## src/rtl/mdlsm_pkg.sv

```systemverilog
// Shared types for the MDLSM batch sequencer: state encoding, default index
// width and a sizing helper for the shared cycle counter.
package mdlsm_pkg;
  localparam int DEFAULT_IDX_W = 10;

  typedef enum logic [2:0] {
    S_IDLE,
    S_ISSUE,
    S_WAIT,
    S_NEXT,
    S_DONE
  } state_e;

  // Width able to hold max(a,b)-1, the largest terminal count ever loaded.
  function automatic int cnt_width(input int a, input int b);
    int m;
    m = (a > b) ? a : b;
    return (m < 2) ? 1 : $clog2(m);
  endfunction
endpackage

```

## src/rtl/cycle_counter.sv

```systemverilog
// Up-counter with synchronous clear/enable; tc flags count == term.
module cycle_counter #(
  parameter int W = 4
) (
  input  logic         clk,
  input  logic         rst,
  input  logic         clr,
  input  logic         en,
  input  logic [W-1:0] term,
  output logic         tc
);
  logic [W-1:0] cnt_q, cnt_d;

  always_comb begin
    cnt_d = cnt_q;
    if (clr)     cnt_d = '0;
    else if (en) cnt_d = cnt_q + W'(1);
  end

  always_ff @(posedge clk) begin
    if (rst) cnt_q <= '0;
    else     cnt_q <= cnt_d;
  end

  assign tc = (cnt_q == term);
endmodule

```

## src/rtl/batch_sequencer.sv

```systemverilog
// Walks file indices first..last, issuing a fixed-length start pulse per job and
// waiting (with timeout) for the core's finish level before moving on.
module batch_sequencer
  import mdlsm_pkg::*;
#(
  parameter int IDX_W          = DEFAULT_IDX_W,
  parameter int START_CYCLES   = 3,
  parameter int TIMEOUT_CYCLES = 65535
) (
  input  logic           clk,
  input  logic           rst,
  input  logic           go,
  input  logic [IDX_W-1:0] first_index,
  input  logic [IDX_W-1:0] last_index,
  output logic [IDX_W-1:0] file_index,
  output logic           start,
  input  logic           finish,
  output logic           busy,
  output logic           done,
  output logic           error,
  output logic [IDX_W:0] job_count
);
  localparam int CW = cnt_width(START_CYCLES, TIMEOUT_CYCLES);
  localparam logic [CW-1:0] START_TERM = CW'(START_CYCLES - 1);
  localparam logic [CW-1:0] TOUT_TERM  = CW'(TIMEOUT_CYCLES - 1);

  state_e           state_q, state_d;
  logic [IDX_W-1:0] idx_q, idx_d, last_q, last_d;
  logic [IDX_W:0]   jobs_q, jobs_d;
  logic             start_q, start_d, busy_q, busy_d, done_q, done_d, err_q, err_d;
  logic             cnt_clr, cnt_en, cnt_tc;
  logic [CW-1:0]    cnt_term;

  // One counter serves both phases; it is cleared on every state change.
  cycle_counter #(.W(CW)) u_cnt (
    .clk (clk),
    .rst (rst),
    .clr (cnt_clr),
    .en  (cnt_en),
    .term(cnt_term),
    .tc  (cnt_tc)
  );

  always_comb begin
    state_d  = state_q;
    idx_d    = idx_q;
    last_d   = last_q;
    jobs_d   = jobs_q;
    err_d    = err_q;
    start_d  = 1'b0;
    done_d   = 1'b0;
    cnt_clr  = 1'b1;
    cnt_en   = 1'b0;
    cnt_term = (state_q == S_ISSUE) ? START_TERM : TOUT_TERM;
    case (state_q)
      S_IDLE: if (go) begin
        err_d  = 1'b0;
        jobs_d = '0;
        if (first_index <= last_index) begin
          state_d = S_ISSUE;
          idx_d   = first_index;
          last_d  = last_index;
          start_d = 1'b1;
        end else begin
          state_d = S_DONE;
          done_d  = 1'b1;
        end
      end
      S_ISSUE: begin
        if (cnt_tc) state_d = S_WAIT;
        else begin
          start_d = 1'b1;
          cnt_clr = 1'b0;
          cnt_en  = 1'b1;
        end
      end
      S_WAIT: begin
        if (finish) begin
          jobs_d  = jobs_q + 1'b1;
          state_d = S_NEXT;
        end else if (cnt_tc) begin
          err_d   = 1'b1;
          state_d = S_DONE;
          done_d  = 1'b1;
        end else begin
          cnt_clr = 1'b0;
          cnt_en  = 1'b1;
        end
      end
      S_NEXT: begin
        // Equality test so last = all-ones terminates without wrapping.
        if (idx_q == last_q) begin
          state_d = S_DONE;
          done_d  = 1'b1;
        end else begin
          idx_d   = idx_q + 1'b1;
          state_d = S_ISSUE;
          start_d = 1'b1;
        end
      end
      S_DONE:  state_d = S_IDLE;
      default: state_d = S_IDLE;
    endcase
    busy_d = (state_d != S_IDLE);
  end

  always_ff @(posedge clk) begin
    if (rst) begin
      state_q <= S_IDLE;
      idx_q   <= '0;
      last_q  <= '0;
      jobs_q  <= '0;
      start_q <= 1'b0;
      busy_q  <= 1'b0;
      done_q  <= 1'b0;
      err_q   <= 1'b0;
    end else begin
      state_q <= state_d;
      idx_q   <= idx_d;
      last_q  <= last_d;
      jobs_q  <= jobs_d;
      start_q <= start_d;
      busy_q  <= busy_d;
      done_q  <= done_d;
      err_q   <= err_d;
    end
  end

  assign file_index = idx_q;
  assign start      = start_q;
  assign busy       = busy_q;
  assign done       = done_q;
  assign error      = err_q;
  assign job_count  = jobs_q;
endmodule

```

## config.mk

```make
export PLATFORM = asap7
export DESIGN_NAME = batch_sequencer
export DESIGN_NICKNAME = d
export VERILOG_FILES = /design/src/rtl/mdlsm_pkg.sv /design/src/rtl/cycle_counter.sv /design/src/rtl/batch_sequencer.sv
export SDC_FILE = /design/constraint.sdc
export NUM_CORES = 1
export LEC_CHECK = 0
export BUFFER_PORTS_ARGS = -buffer_cell BUFx3_ASAP7_75t_R
export CAP_MARGIN = 20
export CORE_MARGIN = 2.5
export CORE_UTILIZATION = 50
export CORNER = TC
export DETAILED_ROUTE_END_ITERATION = 10
export PLACE_DENSITY = 0.78
export SYNTH_ARGS = -nofsm -noshare
export SYNTH_HDL_FRONTEND = slang
export SYNTH_SLANG_ARGS = --single-unit
```

## constraint.sdc

```tcl
# times in ps, capacitances in fF
create_clock -name clk -period 395 [get_ports clk]
set_input_delay 79 -clock clk [delete_from_list [all_inputs] [get_ports clk]]
set_output_delay 79 -clock clk [all_outputs]
set_load 1 [all_outputs]
```

-- Word level (Yosys, flattened, before mapping)
Cells that the tools add are included.
Widths: inputs -> output; s select.
- output and inout port bits: 25
- word-level logic and storage cells: 67
- bits of input ports: 24
- register bits: 54
- reductions and logical operators: 9
- add/subtract/negate cells: 3
- $lt $le $gt $ge: 1
- equal/unequal tests: 11
- mux-type cells: 34
- operators by type and width (cell ; count):
    $mux 10 ; 3
    $mux 11 ; 2
    $pmux 11 s2 ; 1
    $pmux 10 s2 ; 1
    $mux 3 ; 6
    $add 16x1->16 const B ; 1
    $eq 16x16->1 ; 1
    $mux 16 ; 1
    $mux 1 ; 14
    $ne 2x2->1 const B ; 6
    $pmux 3 s4 ; 1
    $add 11x1->11 const B ; 1
    $add 10x1->10 const B ; 1
    $eq 10x10->1 ; 1
    $le 10x10->1 ; 1
    $reduce_and 4->1 ; 2
    $eq 3x2->1 const B ; 2
    $pmux 1 s2 ; 3
    $pmux 1 s3 ; 2
    $reduce_and 3->1 ; 2
    $reduce_bool 2->1 ; 2
    $eq 3x1->1 const B ; 1
    $logic_not 3->1 ; 1
    $reduce_bool 3->1 ; 1
    $reduce_or 2->1 ; 1

-- Longest topological paths before layout
Gate-level depths: netlist of run 1.
- depth in word-level cells: 7
- gate-level depth with buffers: 8
- mapped depth without buffers: 7

-- By module
From an unflattened synthesis of run 1, not the netlist that was laid out.
- cell total of the unflattened synthesis: 415
- area, all modules: 51.453 um2
- modules (own cells, without submodules) (module ; area an instance (um2) ; cells each ; times used ; seq. area each (um2)):
    batch_sequencer ; 36.989 ; 309 ; 1 ; 11.081
    cycle_counter ; 14.463 ; 106 ; 1 ; 4.666

-- Least setup slack after synthesis of run 1
OpenSTA, ideal clock, no wires.
- path type: input -> register
- start: input first_index[8]
- end: register last_q[0]
- library setup time: 20.1 ps
- setup slack: 47.9 ps
- arrival time: 327.0 ps
- cell stages on the path: 8
- buffers on the path: 1
- required time: 374.9 ps
- cells stage by stage: XOR2x2 > OR4x1 > OR4x1 > OA21x2 > AO21x1 > NAND2x1 > BUFx2 > OA211x2
- cells in the longest elaborated chain, start to end: 2
- ends and longest elaborated chain (item ; line ; text):
    from (decl) ; batch_sequencer.sv:13 ; input logic [IDX_W-1:0] first_index,
    $le 10x10->1 ; batch_sequencer.sv:59 ; if (first_index <= last_index) begin
    $reduce_and 3->1 (no line) ; -- ;
    to (signal assigned) ; batch_sequencer.sv:120 ; last_q <= last_d;
    to (decl) ; batch_sequencer.sv:28 ; logic [IDX_W-1:0] idx_q, idx_d, last_q, last_d;
Every way passes these cells.
A chain may end at the register's enable or synchronous reset.

-- Worst setup path after layout of run 1
- start: register state_q[0]
- end: register u_cnt.cnt_q[7]
- cells in the longest elaborated chain, start to end: 7
- elaborated cells on any way between the ends: 11
- those cells by class: eq/ne (3); mux (7); reduce/logical (1)
- ends and longest elaborated chain (item ; line ; text):
    from (decl) ; batch_sequencer.sv:27 ; state_e state_q, state_d;
    from (signal assigned) ; batch_sequencer.sv:118 ; state_q <= state_d;
    $eq 3x1->1 ; batch_sequencer.sv:54, batch_sequencer.sv:55 ;
    $mux 16 ; batch_sequencer.sv:54 ; cnt_term = (state_q == S_ISSUE) ? START_TERM : TOUT_TERM;
    $eq 16x16->1 ; cycle_counter.sv:25 ; assign tc = (cnt_q == term);
    $mux 1 ; batch_sequencer.sv:70, batch_sequencer.sv:81 ;
    $mux 1 ; batch_sequencer.sv:78 ; if (finish) begin
    $pmux 1 s2 ; batch_sequencer.sv:55 ; case (state_q)
    $reduce_or 2->1 (no line) ; -- ;
    to (signal assigned) ; cycle_counter.sv:22 ; else cnt_q <= cnt_d;
    to (decl) ; cycle_counter.sv:12 ; logic [W-1:0] cnt_q, cnt_d;
Several ways; a longest one is shown, not always the timed one.

==> results.json, run 1 <==
{
  "status": "complete, no violations",
  "ant_nets": 0,
  "grt_pass1_vias": 3119,
  "finalMaxSlewViolations": 0,
  "async_reset_ff_share_pct": 0,
  "rr_worst_depth": 6,
  "critPathRequiredTime_ps": 458,
  "slowest_delay_ps": 80,
  "cts-root-buf": "BUFx2",
  "synth.ff_latch_count": 54,
  "chipHeight_um": 14.61,
  "start_util_pct": 52.58,
  "cts.hold.buffers_added": 0,
  "wl_um": 928,
  "cap_violations": 0,
  "layout-drive-gt1-share_pct": 35.06,
  "cts_tree": "built",
  "p_per_area_nw_per_um2": 6246,
  "criticalPathCategory": "flip-flop to flip-flop",
  "path_max_fanout": 15,
  "seq_area_frac_synth_pct": 34.13,
  "r2r_slack_ps": 52,
  "critPathLaunchType": "flip-flop",
  "numCtsBuffers": 5,
  "worst_pin_slew_ps": 134.3,
  "holdPathStages": 3,
  "io_pins": 49,
  "p_leak_nw": 47.58,
  "yosys.area.top_type": "DFFHQNx1",
  "crit_family": "simple AND/OR/NAND/NOR gates",
  "min_period_ps": 343.0,
  "final_nets": 448,
  "r2r_start": "state_q[0]$_SDFF_PP0_",
  "rows": 34,
  "die_w_um": 14.61,
  "drt_iter0_drc": 74,
  "clk_path_buf_depth": 2,
  "diodes": 0,
  "crit_chain": "INVx1, AND3x1, AND5x1, OAI21x1, AND3x1, OA211x2",
  "grt_max_degree": 23,
  "num_vias": 3412,
  "crit_start": "state_q[0]$_SDFF_PP0_",
  "routabilityCongestion": 0.5493,
  "maxSlewHeadroom_pct": 58.03,
  "hp-start": "rst",
  "synth_top_area_share_pct": 34.13,
  "vdd_ir_drop_max_v": 0.002247,
  "fin_util_pct": 59.75,
  "fill_cells": 474,
  "clkLatencyLatePin_ps": 61,
  "final.setup.tns_ps": 0,
  "yosysUniqueCellTypes": 34,
  "placed_cells": 485,
  "first_pass_iters": 3,
  "worst-path-buf-inv": 1,
  "wl_per_cell_um": 1.882,
  "dp_hpwl_um": 731.7,
  "arrival_ps": 406,
  "min_to": "u_cnt.cnt_q[3]$_SDFFE_PP0P_",
  "finClkSkew_ps": 7.157,
  "clk_pin_slew_ps": 51,
  "cts_max_level": 2,
  "end_kind": "flip-flop",
  "portBuffers": 48,
  "dieArea_um2": 213.3,
  "ys.flop_type": "DFFHQNx1",
  "syn-cell-area_um2": 46.13,
  "syn_inst": 376,
  "drc": 0,
  "synthTopCellsByArea": "DFFHQNx1, OR3x1, AO21x1, INVx1, OA21x2",
  "min_path_type": "input port to flip-flop",
  "cts_setup_buffers": 0,
  "final.setup.worst_slack_ps": 51.98,
  "rsz0062_at_grt": "no",
  "critPathSlowestCell": "DFFHQNx1",
  "post-place-ws_ps": 11.79,
  "synthesis.nets": 400,
  "period_share_pct": 86.84,
  "syn2layout_area_growth_pct": 13.65,
  "syn_area_per_cell_um2": 0.1227,
  "cts_sinks": 54,
  "final_hold_viol_count": 0,
  "via_per_inst": 6.921,
  "grt_use_total_pct": 5.156,
  "instances_no_fill": 493,
  "path_common_cell": "AND3x1",
  "synthesis.yosys.warnings": 1,
  "gr-total-overflow": 0,
  "setup_viol": 0,
  "core-area_um2": 87.74,
  "grt_pass1_wl_um": 1485,
  "rr_endpoint": "u_cnt.cnt_q[7]$_SDFFE_PP0P_",
  "clock.fmax_mhz": 2915,
  "cts_resized": 0
}
worst min-delay path, stage by stage:
cell	delay [ps]
BUFx3	14
INVx1	10
AND4x1	16
where the power goes:
| group | switching [mW] | internal [mW] | total [mW] |
|---|---|---|---|
| clock | 0.0544 | 0.0171 | 0.0715 |
| sequential | 0.00766 | 0.172 | 0.179 |
| combinational | 0.0346 | 0.0421 | 0.0767 |
| total | 0.0967 | 0.231 | 0.327 |
sequential cells by signal (all words and copies together), names as in the netlist:
register,cells
job_count,11
u_cnt.cnt_q,16
start,1
error,1
done,1
state_q,3
file_index,10
busy,1
last_q,10
layout by cell type, fill, tap and decap left out, drive strengths merged, types with 12 or more instances in the layout:
cell type	Yosys	layout
XNOR2	12	12
OR4	13	13
AO21	29	29
OA211	13	13
AND3	15	15
NAND2	18	18
BUF	14	60
NOR2	20	20
AND2	12	12
OR3	30	30
INV	57	60
DFFHQN	54	54
OA21	21	21
layout make-up:
| class | instances | area, um^2 | share of cell area (%) |
|---|---|---|---|
| tap | 68 | 1.983 | 3.782 |
| inverter | 57 | 2.493 | 4.755 |
| clock buffer | 5 | 0.3645 | 0.6952 |
| clock inverter | 3 | 0.2479 | 0.4727 |
| sequential | 54 | 15.75 | 30.03 |
| timing repair buffer | 55 | 4.811 | 9.177 |
| multi-input combinational | 251 | 26.78 | 51.08 |
worst max path at each step:
| stage | depth (start not counted) | endpoint | slack, ps |
|---|---|---|---|
| 2_1_floorplan | 8 | last_q[0]$_SDFFE_PP0P_ | 48 |
| 3_3_place_gp | 9 | file_index[6]$_SDFFE_PP0P_ | 20 |
| 3_5_place_dp | 9 | file_index[6]$_SDFFE_PP0P_ | 12 |
| 4_1_cts | 6 | u_cnt.cnt_q[7]$_SDFFE_PP0P_ | 51 |
| 5_1_grt | 6 | u_cnt.cnt_q[7]$_SDFFE_PP0P_ | 36 |
| 6_report | 6 | u_cnt.cnt_q[7]$_SDFFE_PP0P_ | 52 |
cells by family (layout without fill, tap and decap cells):
group                    Yosys count  after routing  share of synthesized area, %
adder cells (fa/ha/maj)            1              1                        0.2845
AND/OR/NAND/NOR                  127            127                         25.00
XOR/XNOR                          22             22                         7.649
AO/OA/AOI/OAI                    101            101                         25.13
flip-flops                        54             54                         34.13
buffers and inverters             71            120                         7.807
layer usage:
layer / vias up / wire length, um / GRT usage, % / part of all wire, %
M1: 1399 / - / - / -
M2: 1825 / 375 / 11.79 / 40
M3: 170 / 420 / 9.632 / 45
M4: 18 / 113 / 2.744 / 12
M5: 0 / 18 / 0.9249 / 1.9
M6: 0 / 0 / 0 / 0
M7: - / 0 / 0 / 0
per-stage QoR:
step	total power, mW	area (um^2)	hold slack (ps)
final	0.3275	52.43	37.39
after global routing	0.3370	52.43	32.93
after CTS	0.3286	52.43	34.49
after detailed placement	0.2635	51.82	66.73
after global placement	0.2628	51.82	66.21
after floorplan	0.2451	46.13	63.85
cell usage after synthesis (all sizes together), types with 2 or more instances:
cell	number
AND2	12
OA211	13
INV	57
OR2	9
AO21	29
AND4	7
OA21	21
OA31	3
AOI21	6
XNOR2	12
NAND2	18
NOR2	20
OR4	13
OR3	30
DFFHQN	54
OA22	2
AO32	9
AND5	2
BUF	14
AND3	15
XOR2	10
AOI211	4
OAI21	7
Note: power is estimated with default switching activity, not from simulation.
==> run 2: changes to the inputs <==
==> constraint.sdc (replaced) <==
# times in ps, capacitances in fF
create_clock -name clk -period 395 [get_ports clk]
set_input_delay 19.75 -clock clk [delete_from_list [all_inputs] [get_ports clk]]
set_output_delay 19.75 -clock clk [all_outputs]
set_load 1 [all_outputs]
==> run 2 against run 1 <==
  * Final area up 1.8%
  * Clock power up 0.6%
  * Combinational power up 3.5%
  * Die area unchanged
  * Clock skew down 0.63 ps
  * Sequential cell count unchanged
  * Sequential power about the same
  * Worst setup slack worse by 7.9 ps
  * Hold slack worse by 34 ps
  * Critical path type unchanged
  * Largest cell class unchanged
==> results.json, run 2 (same netlist as run 1, synthesis figures left out) <==
{
  "vdd_ir_drop_max_v": 0.001974,
  "setup_viol": 0,
  "io_pins": 49,
  "layout_commonest_cell": "INVx1",
  "wl_um": 950,
  "final_cell_mix": "INVx1, DFFHQNx1, BUFx3, OR3x1, AO21x1",
  "p_per_area_nw_per_um2": 6193,
  "layout-drive-gt1-share_pct": 36.99,
  "syn2layout_area_growth_pct": 15.65,
  "cts_sinks": 54,
  "crit_family": "simple AND/OR/NAND/NOR gates",
  "clk_pin_slew_ps": 51,
  "end_kind": "flip-flop",
  "worst-path-buf-inv": 0,
  "period_share_pct": 88.85,
  "cts-root-buf": "BUFx2",
  "final_nets": 461,
  "multiInputGateArea_um2": 26.78,
  "criticalPathCategory": "flip-flop to flip-flop",
  "largest_reg_flops": 16,
  "ant_nets": 0,
  "final_hold_viol_count": 0,
  "cts_setup_buffers": 0,
  "diodes": 0,
  "crit_chain": "OR4x1, OR4x1, OR3x1, OR3x1, NOR2x1, XNOR2x2, AND2x2",
  "cts_tree": "built",
  "first_pass_iters": 4,
  "grt_use_total_pct": 5.279,
  "instances_no_fill": 506,
  "status": "complete, no violations",
  "min_path_type": "input port to flip-flop",
  "clock.fmax_mhz": 2849,
  "slowest_delay_ps": 78,
  "final.setup.tns_ps": 0,
  "num_vias": 3470,
  "cap_violations": 0,
  "fill_cells": 476,
  "rows": 34,
  "chipHeight_um": 14.61,
  "routabilityCongestion": 0.5497,
  "path_max_fanout": 7,
  "grt_pass1_vias": 3153,
  "largest_register": "u_cnt.cnt_q",
  "clkLatencyLatePin_ps": 60,
  "portBuffers": 48,
  "critPathSlowestCell": "DFFHQNx1",
  "finClkSkew_ps": 6.523,
  "maxSlewHeadroom_pct": 57.76,
  "drc": 0,
  "wl_per_cell_um": 1.877,
  "numCtsBuffers": 5,
  "min_period_ps": 350.9,
  "die_w_um": 14.61,
  "worst_pin_slew_ps": 135.2,
  "dieArea_um2": 213.3,
  "via_per_inst": 6.858,
  "arrival_ps": 398,
  "gr-total-overflow": 0,
  "critPathRequiredTime_ps": 442,
  "regArea_um2": 15.75,
  "clk_path_buf_depth": 2,
  "finalMaxSlewViolations": 0,
  "p_leak_nw": 48.16,
  "dp_hpwl_um": 724,
  "start_util_pct": 52.58,
  "core-area_um2": 87.74,
  "rsz0062_at_grt": "no",
  "grt_max_degree": 23,
  "cts_max_level": 2,
  "grt_pass1_wl_um": 1501,
  "placed_cells": 482,
  "drt_iter0_drc": 141,
  "critPathLaunchType": "flip-flop"
}
-- run 2: changes by cell type in the layout (fill, tap and decap cells not counted), sizes merged --
| cell | change |
|---|---|
| BUF | +14 |
| INV | -1 |
-- run 2: worst min-delay path: cells and delay by family --
family | cells | cell delay, ps
compound gates | 1 | 30
buf+inv | 2 | 33
-- run 2: where the power goes --
group	switching [mW]	total, mW	leakage, nW	internal (mW)
registers	0.00757	0.179	11.9	0.172
logic	0.0355	0.0794	35.6	0.0438
clock network	0.0520	0.0719	0.631	0.0198
total	0.0951	0.330	48.2	0.235
-- run 2: cell type report --
type                            count  area share [%]
Multi-Input combinational cell    251           50.21
Sequential cell                    54           29.52
Timing Repair Buffer               68           10.71
Inverter                           57           4.673
Tap cell                           68           3.717
Clock buffer                        6          0.9019
Clock inverter                      2          0.2733
-- run 2: path summary, 6_finish.rpt --
| check | start | to | slack, ps | depth (start not counted) |
|---|---|---|---|---|
| min | last_index[2] | last_q[2]$_SDFFE_PP0P_ | 3 | 3 |
| max | u_cnt.cnt_q[0]$_SDFFE_PP0P_ | u_cnt.cnt_q[15]$_SDFFE_PP0P_ | 44 | 7 |
| min reg2reg | job_count[10]$_SDFFE_PP0P_ | job_count[10]$_SDFFE_PP0P_ | 65 | 2 |
| max reg2reg | u_cnt.cnt_q[0]$_SDFFE_PP0P_ | u_cnt.cnt_q[15]$_SDFFE_PP0P_ | 44 | 7 |
-- run 2: repair_timing --
action                    in CTS  in global routing
hold endpoints to repair      22                  4
hold buffers                  12                  4
gates resized for setup        0                  0
-- run 2: metal layers --
| layer | routed length [um] | part of all wire [%] | GRT usage [%] | vias up |
|---|---|---|---|---|
| M7 | 0 | 0 | 0 | - |
| M2 | 369 | 39 | 11.95 | 1810 |
| M5 | 29 | 3.1 | 1.378 | 0 |
| M4 | 135 | 14 | 2.818 | 25 |
| M1 | - | - | - | 1425 |
| M6 | 0 | 0 | 0 | 0 |
| M3 | 414 | 44 | 9.618 | 210 |
-- run 2: through the flow --
stage	setup WS, ps	total power, mW	utilization [%]	hold WS (ps)	instance area [um^2]
after floorplan	69.08	0.2451	-	33.82	46.13
after global placement	56.76	0.2626	58.76	56.75	51.55
after detailed placement	53.10	0.2634	58.76	57.22	51.55
after CTS	45.23	0.3305	60.47	0.2500	53.06
after global routing	35.18	0.3405	60.80	0.3016	53.35
final	44.05	0.3304	60.80	2.999	53.35
==> run 3: changes to the inputs <==
- PLACE_DENSITY: 0.78 -> 0.72
==> run 3 against run 2 <==
  * Power fell by 0.88%
  * Sequential share of layout area is 0.12 points lower
  * Sequential cell count is the same
  * Non-clock buffer count increased by 4
  * Final area increased by 0.41%
  * Critical path depth is the same
  * Global-route usage is essentially flat
  * Via count grew 0.75%
  * Final cell count up 0.59%
  * First-iteration DRC count is 61% lower
  * Clock skew is 0.072 ps higher
==> results.json, run 3 (same netlist as run 1, synthesis figures left out) <==
{
  "min_period_ps": 347.3,
  "cts_tree": "built",
  "largest_register": "u_cnt.cnt_q",
  "final.setup.tns_ps": 0,
  "drc": 0,
  "path_max_fanout": 7,
  "clk_path_buf_depth": 2,
  "finalPower_uw": 327.5,
  "worst_pin_slew_ps": 139.5,
  "critPathRequiredTime_ps": 441,
  "cts_setup_buffers": 0,
  "clk_pin_slew_ps": 48,
  "setup_viol": 0,
  "syn2layout_area_growth_pct": 16.12,
  "final_cell_mix": "INVx1, DFFHQNx1, BUFx3, OR3x1, AO21x1",
  "largest_reg_flops": 16,
  "criticalPathCategory": "flip-flop to flip-flop",
  "p_per_area_nw_per_um2": 6113,
  "maxSlewHeadroom_pct": 56.39,
  "regArea_um2": 15.75,
  "ant_nets": 0,
  "portBuffers": 48,
  "diodes": 0,
  "layout_commonest_cell": "INVx1",
  "p_leak_nw": 48.35,
  "vdd_ir_drop_max_v": 0.002428,
  "end_kind": "flip-flop",
  "fill_cells": 480,
  "layout-drive-gt1-share_pct": 37.41,
  "numCtsBuffers": 5,
  "wl_m3_um": 431,
  "chipHeight_um": 14.61,
  "clkLatencyLatePin_ps": 59,
  "grt_use_total_pct": 5.259,
  "die_w_um": 14.61,
  "wl_per_cell_um": 1.870,
  "cap_violations": 0,
  "first_pass_iters": 4,
  "status": "complete, no violations",
  "route.m4.wl_um": 91,
  "wl_um": 952,
  "rows": 34,
  "multiInputGateArea_um2": 26.78,
  "period_share_pct": 87.92,
  "grt_pass1_vias": 3189,
  "final_nets": 465,
  "wl_m2_um": 377,
  "critPathLaunchType": "flip-flop",
  "cts_max_level": 2,
  "routabilityCongestion": 0.5424,
  "grt_max_degree": 23,
  "min_path_type": "input port to flip-flop",
  "num_vias": 3496,
  "core-area_um2": 87.74,
  "via_per_inst": 6.868,
  "dr.max_layer_used": "M5",
  "finalMaxSlewViolations": 0,
  "cts_sinks": 54,
  "drt_iter0_drc": 55,
  "finClkSkew_ps": 6.594,
  "start_util_pct": 52.58,
  "cts-root-buf": "BUFx2",
  "grt_pass1_wl_um": 1492,
  "clock.fmax_mhz": 2880,
  "arrival_ps": 393,
  "gr-total-overflow": 0,
  "final_hold_viol_count": 0,
  "rsz0062_at_grt": "no",
  "dp_hpwl_um": 716,
  "io_pins": 49,
  "dieArea_um2": 213.3
}
==> run 3: worst max-delay path, stage by stage (launching register included) <==
cell      delay [ps]
DFFHQNx1          77
OR4x1             61
OR4x1             55
OR3x1             42
OR3x1             41
NOR2x1            15
XNOR2x2           24
AND2x2            19
==> run 3: what timing repair did <==
action	in CTS	in global routing
hold buffers	13	7
hold endpoints to repair	23	7
gates resized for setup	0	0
==> run 3: through the flow <==
stage / hold slack, ps / setup WS (ps) / area [um^2] / util [%] / instances
global route: 0.3880 / 36.26 / 53.57 / 61.05 / 509
detailed placement: 57.44 / 52.70 / 51.55 / 58.76 / 482
global placement: 57.20 / 56.74 / 51.55 / 58.76 / 482
CTS: 0.1316 / 47.78 / 53.06 / 60.47 / 502
floorplan: 33.82 / 69.08 / 46.13 / - / 376
finish: 4.003 / 47.73 / 53.57 / 61.05 / 509
==> run 3: final timing paths <==
kind / start / end / slack (ps) / depth (start not counted)
min reg2reg: job_count[10]$_SDFFE_PP0P_ / job_count[10]$_SDFFE_PP0P_ / 66 / 2
min: first_index[3] / file_index[3]$_SDFFE_PP0P_ / 4 / 4
max reg2reg: u_cnt.cnt_q[0]$_SDFFE_PP0P_ / u_cnt.cnt_q[15]$_SDFFE_PP0P_ / 48 / 7
max: u_cnt.cnt_q[0]$_SDFFE_PP0P_ / u_cnt.cnt_q[15]$_SDFFE_PP0P_ / 48 / 7
==> run 3: cell type report <==
type                            count  share of cell area (%)
Sequential cell                    54                   29.40
Clock inverter                      1                  0.1361
Timing Repair Buffer               72                   11.21
Inverter                           57                   4.654
Clock buffer                        6                  0.8982
Tap cell                           68                   3.702
Multi-Input combinational cell    251                   50.00
==> run 3: power breakdown <==
group          internal [mW]  switching, mW  total, mW  leakage (nW)
Combinational         0.0443         0.0350     0.0794          35.9
Sequential             0.172        0.00748      0.179          11.9
Clock                 0.0188         0.0503     0.0691         0.554
Total                  0.235         0.0928      0.327          48.4
==> run 3: metal layers <==
layer | vias up | global-route usage (%)
M7 | - | 0
M6 | 0 | 0
M5 | 0 | 1.680
M4 | 32 | 2.392
M3 | 164 | 9.815
M2 | 1868 | 11.74
M1 | 1432 | -
